--- src/rtl/lcd_hd44780_responder.sv ---
// Display-side model of an HD44780 character LCD on the 8-bit parallel bus.
// Optional read-back path (busy/AC and DDRAM reads) is enabled by defining LCD_RESP_READ_EN.
module lcd_hd44780_responder #(
    parameter int CMD_CYCLES   = 1850,
    parameter int CLEAR_CYCLES = 76500
) (
    input  logic       clk,
    input  logic       rst_n,
    input  logic       lcd_rs,
    input  logic       lcd_rw,
    input  logic       lcd_e,
    input  logic [7:0] lcd_data,
    input  logic [4:0] fb_addr,
    output logic [7:0] fb_data,
    output logic       busy,
    output logic [6:0] ac,
    output logic       disp_on,
    output logic       cursor_on,
    output logic       blink_on,
    output logic       inc_mode,
    output logic       init_done,
    output logic       busy_viol,
    output logic       addr_err
`ifdef LCD_RESP_READ_EN
    ,
    output logic [7:0] rd_data
`endif
);

    localparam int MAX_CYCLES = (CMD_CYCLES > CLEAR_CYCLES) ? CMD_CYCLES : CLEAR_CYCLES;
    localparam int CNT_W      = $clog2(MAX_CYCLES + 1);
    localparam logic [CNT_W-1:0] CMD_LOAD   = CNT_W'(CMD_CYCLES);
    localparam logic [CNT_W-1:0] CLEAR_LOAD = CNT_W'(CLEAR_CYCLES);

    logic [7:0]       ddram [32];
    logic             e_q;
    logic [CNT_W-1:0] busy_cnt;
    logic             strobe;
    logic             cell_hit;
    logic [4:0]       cell_idx;
    logic             addr_ok;

    // AC walks 0x00-0x27 then 0x40-0x67, wrapping between the two line ranges.
    function automatic logic [6:0] ac_next(input logic [6:0] a, input logic up);
        logic [6:0] r;
        if (up) begin
            if (a == 7'h27)      r = 7'h40;
            else if (a == 7'h67) r = 7'h00;
            else                 r = a + 7'd1;
        end else begin
            if (a == 7'h00)      r = 7'h67;
            else if (a == 7'h40) r = 7'h27;
            else                 r = a - 7'd1;
        end
        return r;
    endfunction

    always_comb begin
        strobe   = e_q & ~lcd_e;
        cell_hit = (ac[6:4] == 3'b000) || (ac[6:4] == 3'b100);
        cell_idx = {ac[6], ac[3:0]};
        addr_ok  = (lcd_data[5:0] <= 6'h27);
    end

    assign busy = (busy_cnt != '0);

    always_ff @(posedge clk or negedge rst_n) begin
        if (!rst_n) begin
            for (int i = 0; i < 32; i++) ddram[i] <= 8'h20;
            e_q       <= 1'b0;
            busy_cnt  <= '0;
            ac        <= 7'h00;
            disp_on   <= 1'b0;
            cursor_on <= 1'b0;
            blink_on  <= 1'b0;
            inc_mode  <= 1'b1;
            init_done <= 1'b0;
            fb_data   <= 8'h20;
            busy_viol <= 1'b0;
            addr_err  <= 1'b0;
`ifdef LCD_RESP_READ_EN
            rd_data   <= 8'h00;
`endif
        end else begin
            e_q       <= lcd_e;
            fb_data   <= ddram[fb_addr];
            busy_viol <= 1'b0;
            addr_err  <= 1'b0;
            if (busy) busy_cnt <= busy_cnt - CNT_W'(1);

            if (strobe && !lcd_rw) begin
                if (busy) begin
                    busy_viol <= 1'b1;
                end else if (lcd_rs) begin
                    if (cell_hit) ddram[cell_idx] <= lcd_data;
                    ac       <= ac_next(ac, inc_mode);
                    busy_cnt <= CMD_LOAD;
                end else begin
                    busy_cnt <= CMD_LOAD;
                    casez (lcd_data)
                        8'b1???????: begin
                            if (addr_ok) begin
                                ac <= lcd_data[6:0];
                            end else begin
                                ac       <= 7'h00;
                                addr_err <= 1'b1;
                            end
                        end
                        8'b01??????: ;
                        8'b001?????: begin
                            if (lcd_data[4] && lcd_data[3]) init_done <= 1'b1;
                        end
                        8'b0001????: begin
                            if (!lcd_data[3]) ac <= ac_next(ac, lcd_data[2]);
                        end
                        8'b00001???: begin
                            disp_on   <= lcd_data[2];
                            cursor_on <= lcd_data[1];
                            blink_on  <= lcd_data[0];
                        end
                        8'b000001??: inc_mode <= lcd_data[1];
                        8'b0000001?: begin
                            ac       <= 7'h00;
                            busy_cnt <= CLEAR_LOAD;
                        end
                        8'b00000001: begin
                            for (int i = 0; i < 32; i++) ddram[i] <= 8'h20;
                            ac       <= 7'h00;
                            inc_mode <= 1'b1;
                            busy_cnt <= CLEAR_LOAD;
                        end
                        default: ;
                    endcase
                end
            end

`ifdef LCD_RESP_READ_EN
            // Status reads are always honoured; DDRAM reads respect busy like writes.
            if (strobe && lcd_rw) begin
                if (!lcd_rs) begin
                    rd_data <= {busy, ac};
                end else if (busy) begin
                    busy_viol <= 1'b1;
                end else begin
                    rd_data <= cell_hit ? ddram[cell_idx] : 8'h20;
                    ac      <= ac_next(ac, inc_mode);
                end
            end
`endif
        end
    end

endmodule

--- config.mk ---
export PLATFORM = ihp-sg13g2
export DESIGN_NAME = lcd_hd44780_responder
export DESIGN_NICKNAME = d
export VERILOG_FILES = /design/src/rtl/lcd_hd44780_responder.sv
export SDC_FILE = /design/constraint.sdc
export NUM_CORES = 1
export LEC_CHECK = 0
export BUFFER_PORTS_ARGS = -buffer_cell sg13g2_buf_2
export CORE_MARGIN = 24
export CORE_UTILIZATION = 35
export CTS_CLUSTER_SIZE = 6
export DETAILED_ROUTE_END_ITERATION = 8
export HOLD_SLACK_MARGIN = 0.05
export PLACE_DENSITY = 0.58
export SLEW_MARGIN = 40
export SYNTH_ARGS = -nofsm -noshare
export SYNTH_HDL_FRONTEND = slang
export SYNTH_SLANG_ARGS = --single-unit
--- constraint.sdc ---
create_clock -name clk -period 1.4 [get_ports clk]
set_input_delay 0 -clock clk [delete_from_list [all_inputs] [get_ports clk]]
set_output_delay 0 -clock clk [all_outputs]
set_load 0.05 [all_outputs]
==> impl_metrics.csv, run 1 <==
group,metric,value,unit
sta,rsz0062_at_grt,"true",
routing,detailroute.via_count,14256,
routing,drt-vias-per-instance,7.17,
layout,fin_cells,1987,
synth,post_synthesis_sequential_area_ratio,0.472,
routing,wl_per_cell,35.5,um
sta,setup-violations-final,256,
clock_network,clock_buffers_created_by_tritoncts,59,
setup_path,data_required_time_at_the_worst_endpoint,1.55,ns
status,run_status,"complete, but fails checks",
synth,synth.yosys.warnings,1,
sta,transition_time_of_the_tightest_slew_check_pin,0.399,ns
setup_path,critPathCaptureType,"flop",
power,worst_ir_drop_vdd,10.3,mV
sta,period_minus_slack,1.50,ns
power,total_leakage_power,3400,nW
power,combPwrFrac,0.041,
power,power.switching,3.50,mW
routing,routed_wirelength,70500,um
placement,place_area,0.0321,mm^2
clock_network,clkSinkCount,296,
setup_path,cp-start-kind,"flop",
clock_network,worstSkewPairLatency,0.28,ns
floorplan,ios,41,
floorplan,chipWidth,344,um
sta,final.period_utilization,1.07,
placement,place_congestion,0.493,
layout,ant_diodes,0,
hold_path,hold_class,"input port to flop",
power,swShare,0.158,
floorplan,placeableCoreArea,0.0862,mm^2
routing,initialDrtViolationCount,883,
grt,global_route.usage.total,0.0761,
sta,timing_max_transition_violations_final,0,
clock_network,cts.reportedPaths.clkPinSlew,0.02,ns
clock_network,cts_root_buffer,"buf_16",
floorplan,chipHeight,344,um
placement,numPlacedInstances,1886,
power,cellInternalPower,18.6,mW
synth,synthesis.nets,1700,
routing,first_pass_iters,5,
sta,timing.clock.skew,0.00673,ns
placement,port_buffers,40,
layout,nNetsFinal,1995,
synth,syn_inst,1682,
floorplan,fp.dieArea,0.119,mm^2
synth,syn-mean-instance-area,18.3,um^2
synth,summed_instance_area_of_the_synthesized_netlist,0.0307,mm^2
grt,vias_in_the_first_global_route,14483,
placement,half_perimeter_wire_length_after_detailed_placement,52600,um
power,power.density_cell_area,612,mW/mm^2
synth,ys_seq_elements,296,
layout,seq_area,0.0145,mm^2
run,max-cap-violations,0,
floorplan,row_count,77,
grt,grt_antenna_before_repair,0,
placement,place_worst_setup_slack,-0.128,ns
sta,finalHoldViolCount,0,
floorplan,initial_cell_density_of_the_core,0.356,
setup_path,arrival,1.66,ns
power,design_power_total,22.1,mW
setup_path,critical_path_class,"flop to flop",
floorplan,tap-cell-count,0,
power,pwr-share-seq,0.516,
clock_network,max-clock-path-buffers,3,
power,power.share.clock,0.442,
setup_path,reg2reg_setup_slack,-0.10,ns
setup_path,largest_fanout_on_the_critical_path,8,
clock_network,cts_tree,"built",
grt,grt_overflow,0,
layout,multiInputGateArea,0.0134,mm^2
sta,worst_slack,-0.102,ns
layout,design_area_final,0.0362,mm^2
sta,max-slew-margin-rel,0.841,
synth,synth_ff_type,"dfrbpq_1",
synth,distinct_cell_type_count_after_synthesis,35,
routing,drcViolationCount,0,
grt,grt_first_pass_wirelength,106000,um
routing,ant_nets,0,
grt,grt_start_max_net_pins,9,
layout,final.fill_count,5089,
status,failed_checks,"negative setup slack",
sta,max_freq,666,MHz
clock_network,htree_num_levels,3,
sta,drv_fanout,0,
layout,post_route_cells_drive_above_1_share,0.156,
layout,layout-area-overhead-vs-synth,17.7,%
layout,final_core_utilization,0.419,
-- synthesized netlist by cell type, types with 14 or more instances --
master / n / share of area
a22oi_1: 230 / 0.081
nand3_1: 21 / 0.0062
dfrbpq_1: 296 / 0.47
a21oi_1: 36 / 0.011
nand2_1: 44 / 0.010
mux2_1: 17 / 0.010
buf_1: 127 / 0.030
nor2_1: 36 / 0.0085
and2_1: 243 / 0.072
buf_8: 56 / 0.043
o21ai_1: 314 / 0.093
inv_1: 14 / 0.0025
or2_1: 35 / 0.010
buf_2: 32 / 0.0095
mux4_1: 76 / 0.094
-- flip-flops by register name, summed over array words and instances, names as in the netlist, 7 cells and up --
name,count
ac,7
busy_cnt,17
ddram,256
fb_data,8
-- worst paths after layout --
| kind | cells after the start | start | endpoint |
|---|---|---|---|
| hold / removal | 3 | fb_addr[4] | fb_data[2]$_DFF_PN0_ |
| hold reg to reg | 1 | init_done$_DFFE_PN0P_ | init_done$_DFFE_PN0P_ |
| setup reg to reg | 11 | busy_cnt[7]$_DFF_PN0_ | ddram[19]$_DFFE_PN0P_ |
| setup / recovery | 11 | busy_cnt[7]$_DFF_PN0_ | ddram[19]$_DFFE_PN0P_ |
| min in group asynchronous | 2 | rst_n | busy_cnt[6]$_DFF_PN0_ |
| max in group asynchronous | 4 | rst_n | e_q$_DFF_PN0_ |
-- placed cells by master (no fill, tap or decap), types with 4 or more instances in the layout --
master and count:
nand2b_1 10, nand3_1 21, dfrbpq_2 4, and2_1 243
dfrbpq_1 292, buf_8 41, nor3_1 13, or2_1 21
dlygate4sd3_1 9, or3_1 4, nand4_1 10, nor2b_1 9
mux4_1 76, nor2_1 34, or2_2 14, mux2_1 17
a21oi_1 36, inv_1 14, buf_16 80, nor4_2 5
a21o_1 8, buf_1 245, a221oi_1 6, xnor2_1 13
nand2_1 42, buf_4 48, o21ai_1 314, a22oi_1 230
buf_2 107
-- repair_timing --
| item | 4_1_cts | 5_1_grt |
|---|---|---|
| hold endpoints to repair | 9 | 0 |
| pin swaps | 50 | 30 |
| setup buffers | 10 | 15 |
| endpoints found under the setup margin | 260 | 283 |
| gates resized for setup | 62 | 34 |
| hold buffers | 9 | 0 |
-- routing by layer --
metal / vias to the layer above / global-route usage / routed length, um
Metal1: 7032 / - / -
Metal3: 322 / 0.134 / 34400
Metal5: - / 0 / 50
Metal2: 6900 / 0.172 / 34200
Metal4: 2 / 0.000859 / 1790
-- final cells by class --
class                   count  area share
clock buffers              70      0.0826
clock inverters             1    0.000301
inverters                  14     0.00211
multi-input cells        1146       0.370
flip-flops and latches    296       0.401
repair buffers            460       0.144
-- kinds of logic (layout without fill, tap and decap cells) --
family                    count (synthesis)  count (layout)  synth area share
muxes                                    93              93             0.104
AOI/OAI and AO/OA                       594             594             0.191
and+or+nand+nor                         443             443             0.130
xor gates and xnor gates                 16              16           0.00756
buffers and inverters                   240             545            0.0952
DFF                                     296             296             0.472
-- per-stage QoR --
| stage | hold slack [ns] | setup TNS (ns) |
|---|---|---|
| floorplan | 0.0322 | -9.57 |
| global placement | 0.0992 | -15.48 |
| detailed placement | 0.100 | -21.38 |
| CTS | 0.0547 | -17.97 |
| global route | 0.0733 | -49.14 |
| finish | 0.0848 | -14.63 |
-- power groups by stage --
stage               logic (mW)  clock network, mW  registers, mW
global route             0.974               10.2           11.4
global placement         0.892                  0           11.5
CTS                      0.914               9.81           11.4
detailed placement       0.896                  0           11.5
finish                   0.916               9.78           11.4
floorplan                0.485                  0           11.5
-- worst max-delay path: stages, from the launching register on --
cell and delay (ns):
dfrbpq_2 0.19, nor4_2 0.16, nand4_1 0.18, nor3_2 0.14, nand2b_2 0.09, buf_1 0.09
buf_8 0.09, buf_4 0.10, buf_4 0.10, buf_1 0.09, a22oi_1 0.09, o21ai_1 0.06
Note: power is estimated with default switching activity, not from simulation.
==> run 2: changes to the inputs <==
--- a/config.mk
+++ b/config.mk
@@ -10,8 +10,9 @@
 export CORE_UTILIZATION = 35
 export CTS_CLUSTER_SIZE = 6
 export DETAILED_ROUTE_END_ITERATION = 8
-export HOLD_SLACK_MARGIN = 0.05
+export HOLD_SLACK_MARGIN = 0.03
 export PLACE_DENSITY = 0.58
+export RECOVER_POWER = 50
 export SLEW_MARGIN = 40
 export SYNTH_ARGS = -nofsm -noshare
 export SYNTH_HDL_FRONTEND = slang
==> impl_metrics.csv, run 2 (synthesis gave the netlist of run 1 again) <==
group,metric,value,unit
power,power.density_cell_area,613,mW/mm^2
power,worst_ir_drop_vdd,10.2,mV
layout,number_of_flip_flops_under_the_largest_register_name,256,
clock_network,cts_root_buffer,"buf_16",
power,total_leakage_power,3400,nW
grt,vias_in_the_first_global_route,14481,
clock_network,max-clock-path-buffers,3,
clock_network,htree_num_levels,3,
clock_network,worstSkewPairLatency,0.28,ns
layout,final.fill_count,5111,
clock_network,clock_buffers_created_by_tritoncts,59,
clock_network,cts.reportedPaths.clkPinSlew,0.02,ns
placement,place_worst_setup_slack,-0.128,ns
setup_path,total_number_of_cells_along_the_worst_setup_path,10,
power,design_power_total,22.1,mW
floorplan,ios,41,
setup_path,regToRegStartpoint,"busy_cnt[7]$_DFF_PN0_",
setup_path,worst-path-buf-inv,4,
floorplan,fp.dieArea,0.119,mm^2
sta,final.period_utilization,1.08,
floorplan,chipWidth,344,um
setup_path,critical-path-max-stage-delay,0.19,ns
status,run_status,"complete, but fails checks",
setup_path,cp_common_cell,"buf_16",
setup_path,rr_worst_depth,10,
grt,grt_first_pass_wirelength,106000,um
layout,design_area_final,0.0360,mm^2
layout,nNetsFinal,1993,
setup_path,critPathCaptureType,"flop",
sta,drv_fanout,0,
setup_path,data_required_time_at_the_worst_endpoint,1.54,ns
routing,routed_wirelength,70400,um
floorplan,tap-cell-count,0,
routing,initialDrtViolationCount,864,
placement,numPlacedInstances,1886,
grt,global_route.usage.total,0.0761,
placement,place_area,0.0321,mm^2
setup_path,critical_path_class,"flop to flop",
sta,finalHoldViolCount,0,
setup_path,cp_cell_sequence,"nor4_2 > nand4_1 > nor3_2 > nand2b_2 > buf_4 > buf_16 > buf_16 > or2_1 > buf_8 > o21ai_1",
status,failed_checks,"negative setup slack",
setup_path,critical_path.slowest_cell,"dfrbpq_2",
sta,rsz0062_at_grt,"true",
routing,wl_per_cell,35.5,um
layout,ant_diodes,0,
routing,first_pass_iters,5,
floorplan,chipHeight,344,um
clock_network,clkSinkCount,296,
sta,max_freq,661,MHz
hold_path,hold_class,"input port to flop",
setup_path,crit_family,"simple AND/OR/NAND/NOR gates",
routing,detailroute.via_count,14239,
layout,mostFrequentLayoutCell,"o21ai_1",
sta,timing.clock.skew,0.00714,ns
layout,fin_cells,1985,
layout,post_route_cells_drive_above_1_share,0.140,
sta,transition_time_of_the_tightest_slew_check_pin,0.431,ns
floorplan,initial_cell_density_of_the_core,0.356,
grt,grt_overflow,0,
layout,leading_cell_types_in_the_layout_fill_and_taps_excluded,"o21ai_1 (314), dfrbpq_1 (292), buf_1 (276)",
sta,worst_slack,-0.113,ns
sta,max-slew-margin-rel,0.828,
clock_network,cts_tree,"built",
routing,drt-vias-per-instance,7.17,
setup_path,setup.worst_path.end,"ddram[143]$_DFFE_PN0P_",
setup_path,reg2reg_setup_slack,-0.11,ns
layout,layout-area-overhead-vs-synth,17.2,%
layout,max_flop_register,"ddram",
routing,ant_nets,0,
placement,port_buffers,40,
grt,grt_start_max_net_pins,9,
placement,place_congestion,0.493,
layout,layout_top_registers,"ddram (256), busy_cnt (17), fb_data (8)",
floorplan,row_count,77,
run,max-cap-violations,0,
placement,half_perimeter_wire_length_after_detailed_placement,52600,um
grt,grt_antenna_before_repair,0,
setup_path,regToRegEndpoint,"ddram[143]$_DFFE_PN0P_",
setup_path,arrival,1.66,ns
layout,final_core_utilization,0.418,
setup_path,largest_fanout_on_the_critical_path,8,
setup_path,setup.worst_path.start,"busy_cnt[7]$_DFF_PN0_",
sta,timing_max_transition_violations_final,0,
setup_path,cp-start-kind,"flop",
sta,setup-violations-final,257,
floorplan,placeableCoreArea,0.0862,mm^2
sta,period_minus_slack,1.51,ns
routing,drcViolationCount,0,
## run 2: layout make-up
class | count | area (um^2) | share of cell area
inverters | 14 | 76.2 | 0.00212
clock inverters | 1 | 10.9 | 0.000302
repair buffers | 458 | 5060 | 0.141
flip-flops and latches | 296 | 14500 | 0.403
multi-input cells | 1146 | 13400 | 0.371
clock buffers | 70 | 2980 | 0.0829
## run 2: how the worst min path moves through the flow
| stage | end | from | depth (start not counted) |
|---|---|---|---|
| floorplan | e_q$_DFF_PN0_ | lcd_e | 0 |
| global placement | e_q$_DFF_PN0_ | lcd_e | 1 |
| detailed placement | e_q$_DFF_PN0_ | lcd_e | 1 |
| CTS | addr_err$_DFF_PN0_ | lcd_data[7] | 3 |
| global route | addr_err$_DFF_PN0_ | lcd_data[7] | 3 |
| finish | addr_err$_DFF_PN0_ | lcd_data[7] | 3 |
## run 2: timing repair
| action | in CTS | in global routing |
|---|---|---|
| resized for setup | 62 | 34 |
| endpoints found under the setup margin | 260 | 283 |
| pin swaps | 50 | 30 |
| endpoints found under the hold margin | 8 | 0 |
| setup buffers | 10 | 15 |
| hold buffers | 7 | 0 |
## run 2: through the flow
step,TNS (ns),hold WS (ns)
floorplan,-9.57,0.0322
global placement,-15.48,0.0992
detailed placement,-21.38,0.100
CTS,-17.97,0.0354
global route,-49.14,0.0547
finish,-16.22,0.0867
## run 2: power by group
| part | internal [mW] | total, mW | switching (mW) |
|---|---|---|---|
| sequential | 11.4 | 11.4 | 0.00120 |
| clock | 6.78 | 9.77 | 3.00 |
| combinational | 0.399 | 0.900 | 0.500 |
## run 2: metal layers
metal / vias to the layer above / global-route usage / routed length [um]
Metal1: 7031 / - / -
Metal2: 6909 / 0.172 / 34300
Metal3: 294 / 0.134 / 34500
Metal4: 5 / 0.000859 / 1570
Metal5: - / 0 / 31
## run 2: worst reg2reg max path, stage by stage (launching register included)
cell	delay [ns]
dfrbpq_2	0.19
nor4_2	0.16
nand4_1	0.18
nor3_2	0.14
nand2b_2	0.09
buf_4	0.11
buf_16	0.09
buf_16	0.09
or2_1	0.15
buf_8	0.11
o21ai_1	0.08
==> run 3: changes to the inputs <==
--- a/config.mk
+++ b/config.mk
@@ -11,7 +11,7 @@
 export CTS_CLUSTER_SIZE = 6
 export DETAILED_ROUTE_END_ITERATION = 8
 export HOLD_SLACK_MARGIN = 0.03
-export PLACE_DENSITY = 0.58
+export PLACE_DENSITY = 0.56
 export RECOVER_POWER = 50
 export SLEW_MARGIN = 40
 export SYNTH_ARGS = -nofsm -noshare
==> constraint.sdc (replaced) <==
create_clock -name clk -period 1.8 [get_ports clk]
set_input_delay 0 -clock clk [delete_from_list [all_inputs] [get_ports clk]]
set_output_delay 0 -clock clk [all_outputs]
set_load 0.05 [all_outputs]
==> impl_metrics.csv, run 3 (synthesis gave the netlist of run 1 again) <==
group,metric,value,unit
layout,number_of_flip_flops_under_the_largest_register_name,256,
grt,grt_first_pass_wirelength,106000,um
hold_path,hold_depth,4,
layout,nNetsFinal,1890,
placement,half_perimeter_wire_length_after_detailed_placement,52200,um
clock_network,worstSkewPairLatency,0.28,ns
setup_path,reg2reg_setup_slack,0.1,ns
run,max-cap-violations,0,
power,power.density_cell_area,506,mW/mm^2
sta,max-slew-margin-rel,0.794,
power,total_leakage_power,3490,nW
setup_path,cp-start-kind,"flop",
sta,finalHoldViolCount,0,
routing,wl_per_cell,37.5,um
floorplan,placeableCoreArea,0.0862,mm^2
setup_path,cp_cell_sequence,"nor4_2 > nand4_1 > nor3_2 > nand2b_2 > buf_4 > buf_8 > buf_1 > or2_1 > o21ai_1",
layout,fin_cells,1877,
sta,timing.clock.skew,0.00798,ns
hold_path,hold_class,"input port to flop",
floorplan,tap-cell-count,0,
layout,max_flop_register,"ddram",
routing,metal3RoutedLength,35000,um
setup_path,rr_worst_depth,9,
setup_path,arrival,1.84,ns
grt,grt_overflow,0,
clock_network,htree_num_levels,3,
sta,timing.setup.tns,0,ns
clock_network,cts_root_buffer,"buf_16",
setup_path,crit_family,"simple AND/OR/NAND/NOR gates",
floorplan,initial_cell_density_of_the_core,0.356,
placement,numPlacedInstances,1799,
sta,drv_fanout,0,
grt,global_route.usage.total,0.0765,
layout,mostFrequentLayoutCell,"o21ai_1",
placement,place_congestion,0.489,
layout,layout-area-overhead-vs-synth,10.1,%
clock_network,clkSinkCount,296,
placement,place_worst_setup_slack,-0.119,ns
sta,final.period_utilization,0.947,
setup_path,regToRegStartpoint,"busy_cnt[7]$_DFF_PN0_",
clock_network,max-clock-path-buffers,3,
grt,vias_in_the_first_global_route,14287,
setup_path,critical_path.slowest_cell,"or2_1",
power,design_power_total,17.1,mW
sta,transition_time_of_the_tightest_slew_check_pin,0.516,ns
clock_network,clock_buffers_created_by_tritoncts,59,
routing,drcViolationCount,0,
routing,ant_nets,0,
hold_path,worstHoldStart,"lcd_data[7]",
grt,grt_start_max_net_pins,9,
routing,routed_wirelength,70400,um
routing,wl_metal4,1930,um
sta,period_minus_slack,1.70,ns
layout,post_route_cells_drive_above_1_share,0.0954,
setup_path,worst-path-buf-inv,3,
floorplan,ios,41,
placement,port_buffers,40,
routing,detailroute.via_count,13865,
routing,detail_route.wirelength.metal2,33300,um
setup_path,critical_path_class,"flop to flop",
routing,first_pass_iters,5,
setup_path,critPathCaptureType,"flop",
routing,top_layer_used,"Metal5",
sta,worst_slack,0.0958,ns
floorplan,chipWidth,344,um
layout,leading_cell_types_in_the_layout_fill_and_taps_excluded,"o21ai_1 (314), dfrbpq_1 (294), buf_1 (259)",
sta,setup-violations-final,0,
layout,ant_diodes,0,
sta,timing_max_transition_violations_final,0,
setup_path,critical-path-max-stage-delay,0.29,ns
hold_path,holdPathEnd,"ac[4]$_DFFE_PN0P_",
floorplan,row_count,77,
floorplan,chipHeight,344,um
layout,layout_top_registers,"ddram (256), busy_cnt (17), fb_data (8)",
floorplan,fp.dieArea,0.119,mm^2
setup_path,data_required_time_at_the_worst_endpoint,1.94,ns
grt,grt_antenna_before_repair,0,
sta,max_freq,587,MHz
setup_path,largest_fanout_on_the_critical_path,8,
sta,whs,0.0907,ns
routing,drt-vias-per-instance,7.39,
clock_network,cts_tree,"built",
routing,initialDrtViolationCount,793,
setup_path,regToRegEndpoint,"ddram[101]$_DFFE_PN1P_",
status,run_status,"completed",
power,worst_ir_drop_vdd,10.3,mV
sta,rsz0062_at_grt,"true",
clock_network,cts.reportedPaths.clkPinSlew,0.02,ns
==> run 3: changes by cell type in the layout (fill, tap and decap cells not counted), sizes merged <==
| cell | delta |
|---|---|
| dlygate4sd3 | +2 |
| buf | -110 |
==> run 3: power breakdown <==
group          switching, mW  internal [mW]
Combinational          0.384          0.277
Clock                   2.34           5.24
Sequential          0.000815           8.88
==> run 3: area by class of cell <==
cell class	instances	area, um^2
Fill cell	5256	52400
Sequential cell	296	14500
Multi-Input combinational cell	1146	13300
Timing Repair Buffer	355	2950
Clock buffer	65	2950
Inverter	14	76.2
Clock inverter	1	10.9
==> run 3: worst max-delay path by stage <==
stage	startpoint	to	cells past startpoint
3_5_place_dp	busy_cnt[0]$_DFF_PN0_	ddram[141]$_DFFE_PN1P_	9
5_1_grt	busy_cnt[1]$_DFF_PN0_	ddram[228]$_DFFE_PN0P_	12
3_3_place_gp	busy_cnt[0]$_DFF_PN0_	ddram[101]$_DFFE_PN1P_	8
2_1_floorplan	busy_cnt[0]$_DFF_PN0_	ddram[151]$_DFFE_PN0P_	11
6_report	busy_cnt[7]$_DFF_PN0_	ddram[101]$_DFFE_PN1P_	9
4_1_cts	busy_cnt[0]$_DFF_PN0_	ddram[224]$_DFFE_PN0P_	11
==> run 3: metal layers <==
| layer | GRT usage | vias to the layer above |
|---|---|---|
| Metal4 | 0.000322 | 12 |
| Metal3 | 0.137 | 340 |
| Metal5 | 0 | - |
| Metal1 | - | 6796 |
| Metal2 | 0.171 | 6717 |
==> run 3: worst reg2reg max path, stage by stage, from the launching register on <==
cell,delay [ns]
dfrbpq_1,0.20
nor4_2,0.16
nand4_1,0.21
nor3_2,0.15
nand2b_2,0.08
buf_4,0.10
buf_8,0.08
buf_1,0.14
or2_1,0.29
o21ai_1,0.15
==> run 3: through the flow <==
stage	instance area (um^2)	util
floorplan	30700	-
global placement	30600	0.355
detailed placement	30600	0.355
CTS	33700	0.391
global route	33800	0.392
finish	33800	0.392
==> run 3: what timing repair did <==
item                                    4_1_cts  5_1_grt
hold buffers                                  9        0
gates resized for setup                       2       45
setup buffers                                 2        1
endpoints found under the hold margin        11        0
pin swaps                                     2       15
endpoints found under the setup margin      113      230
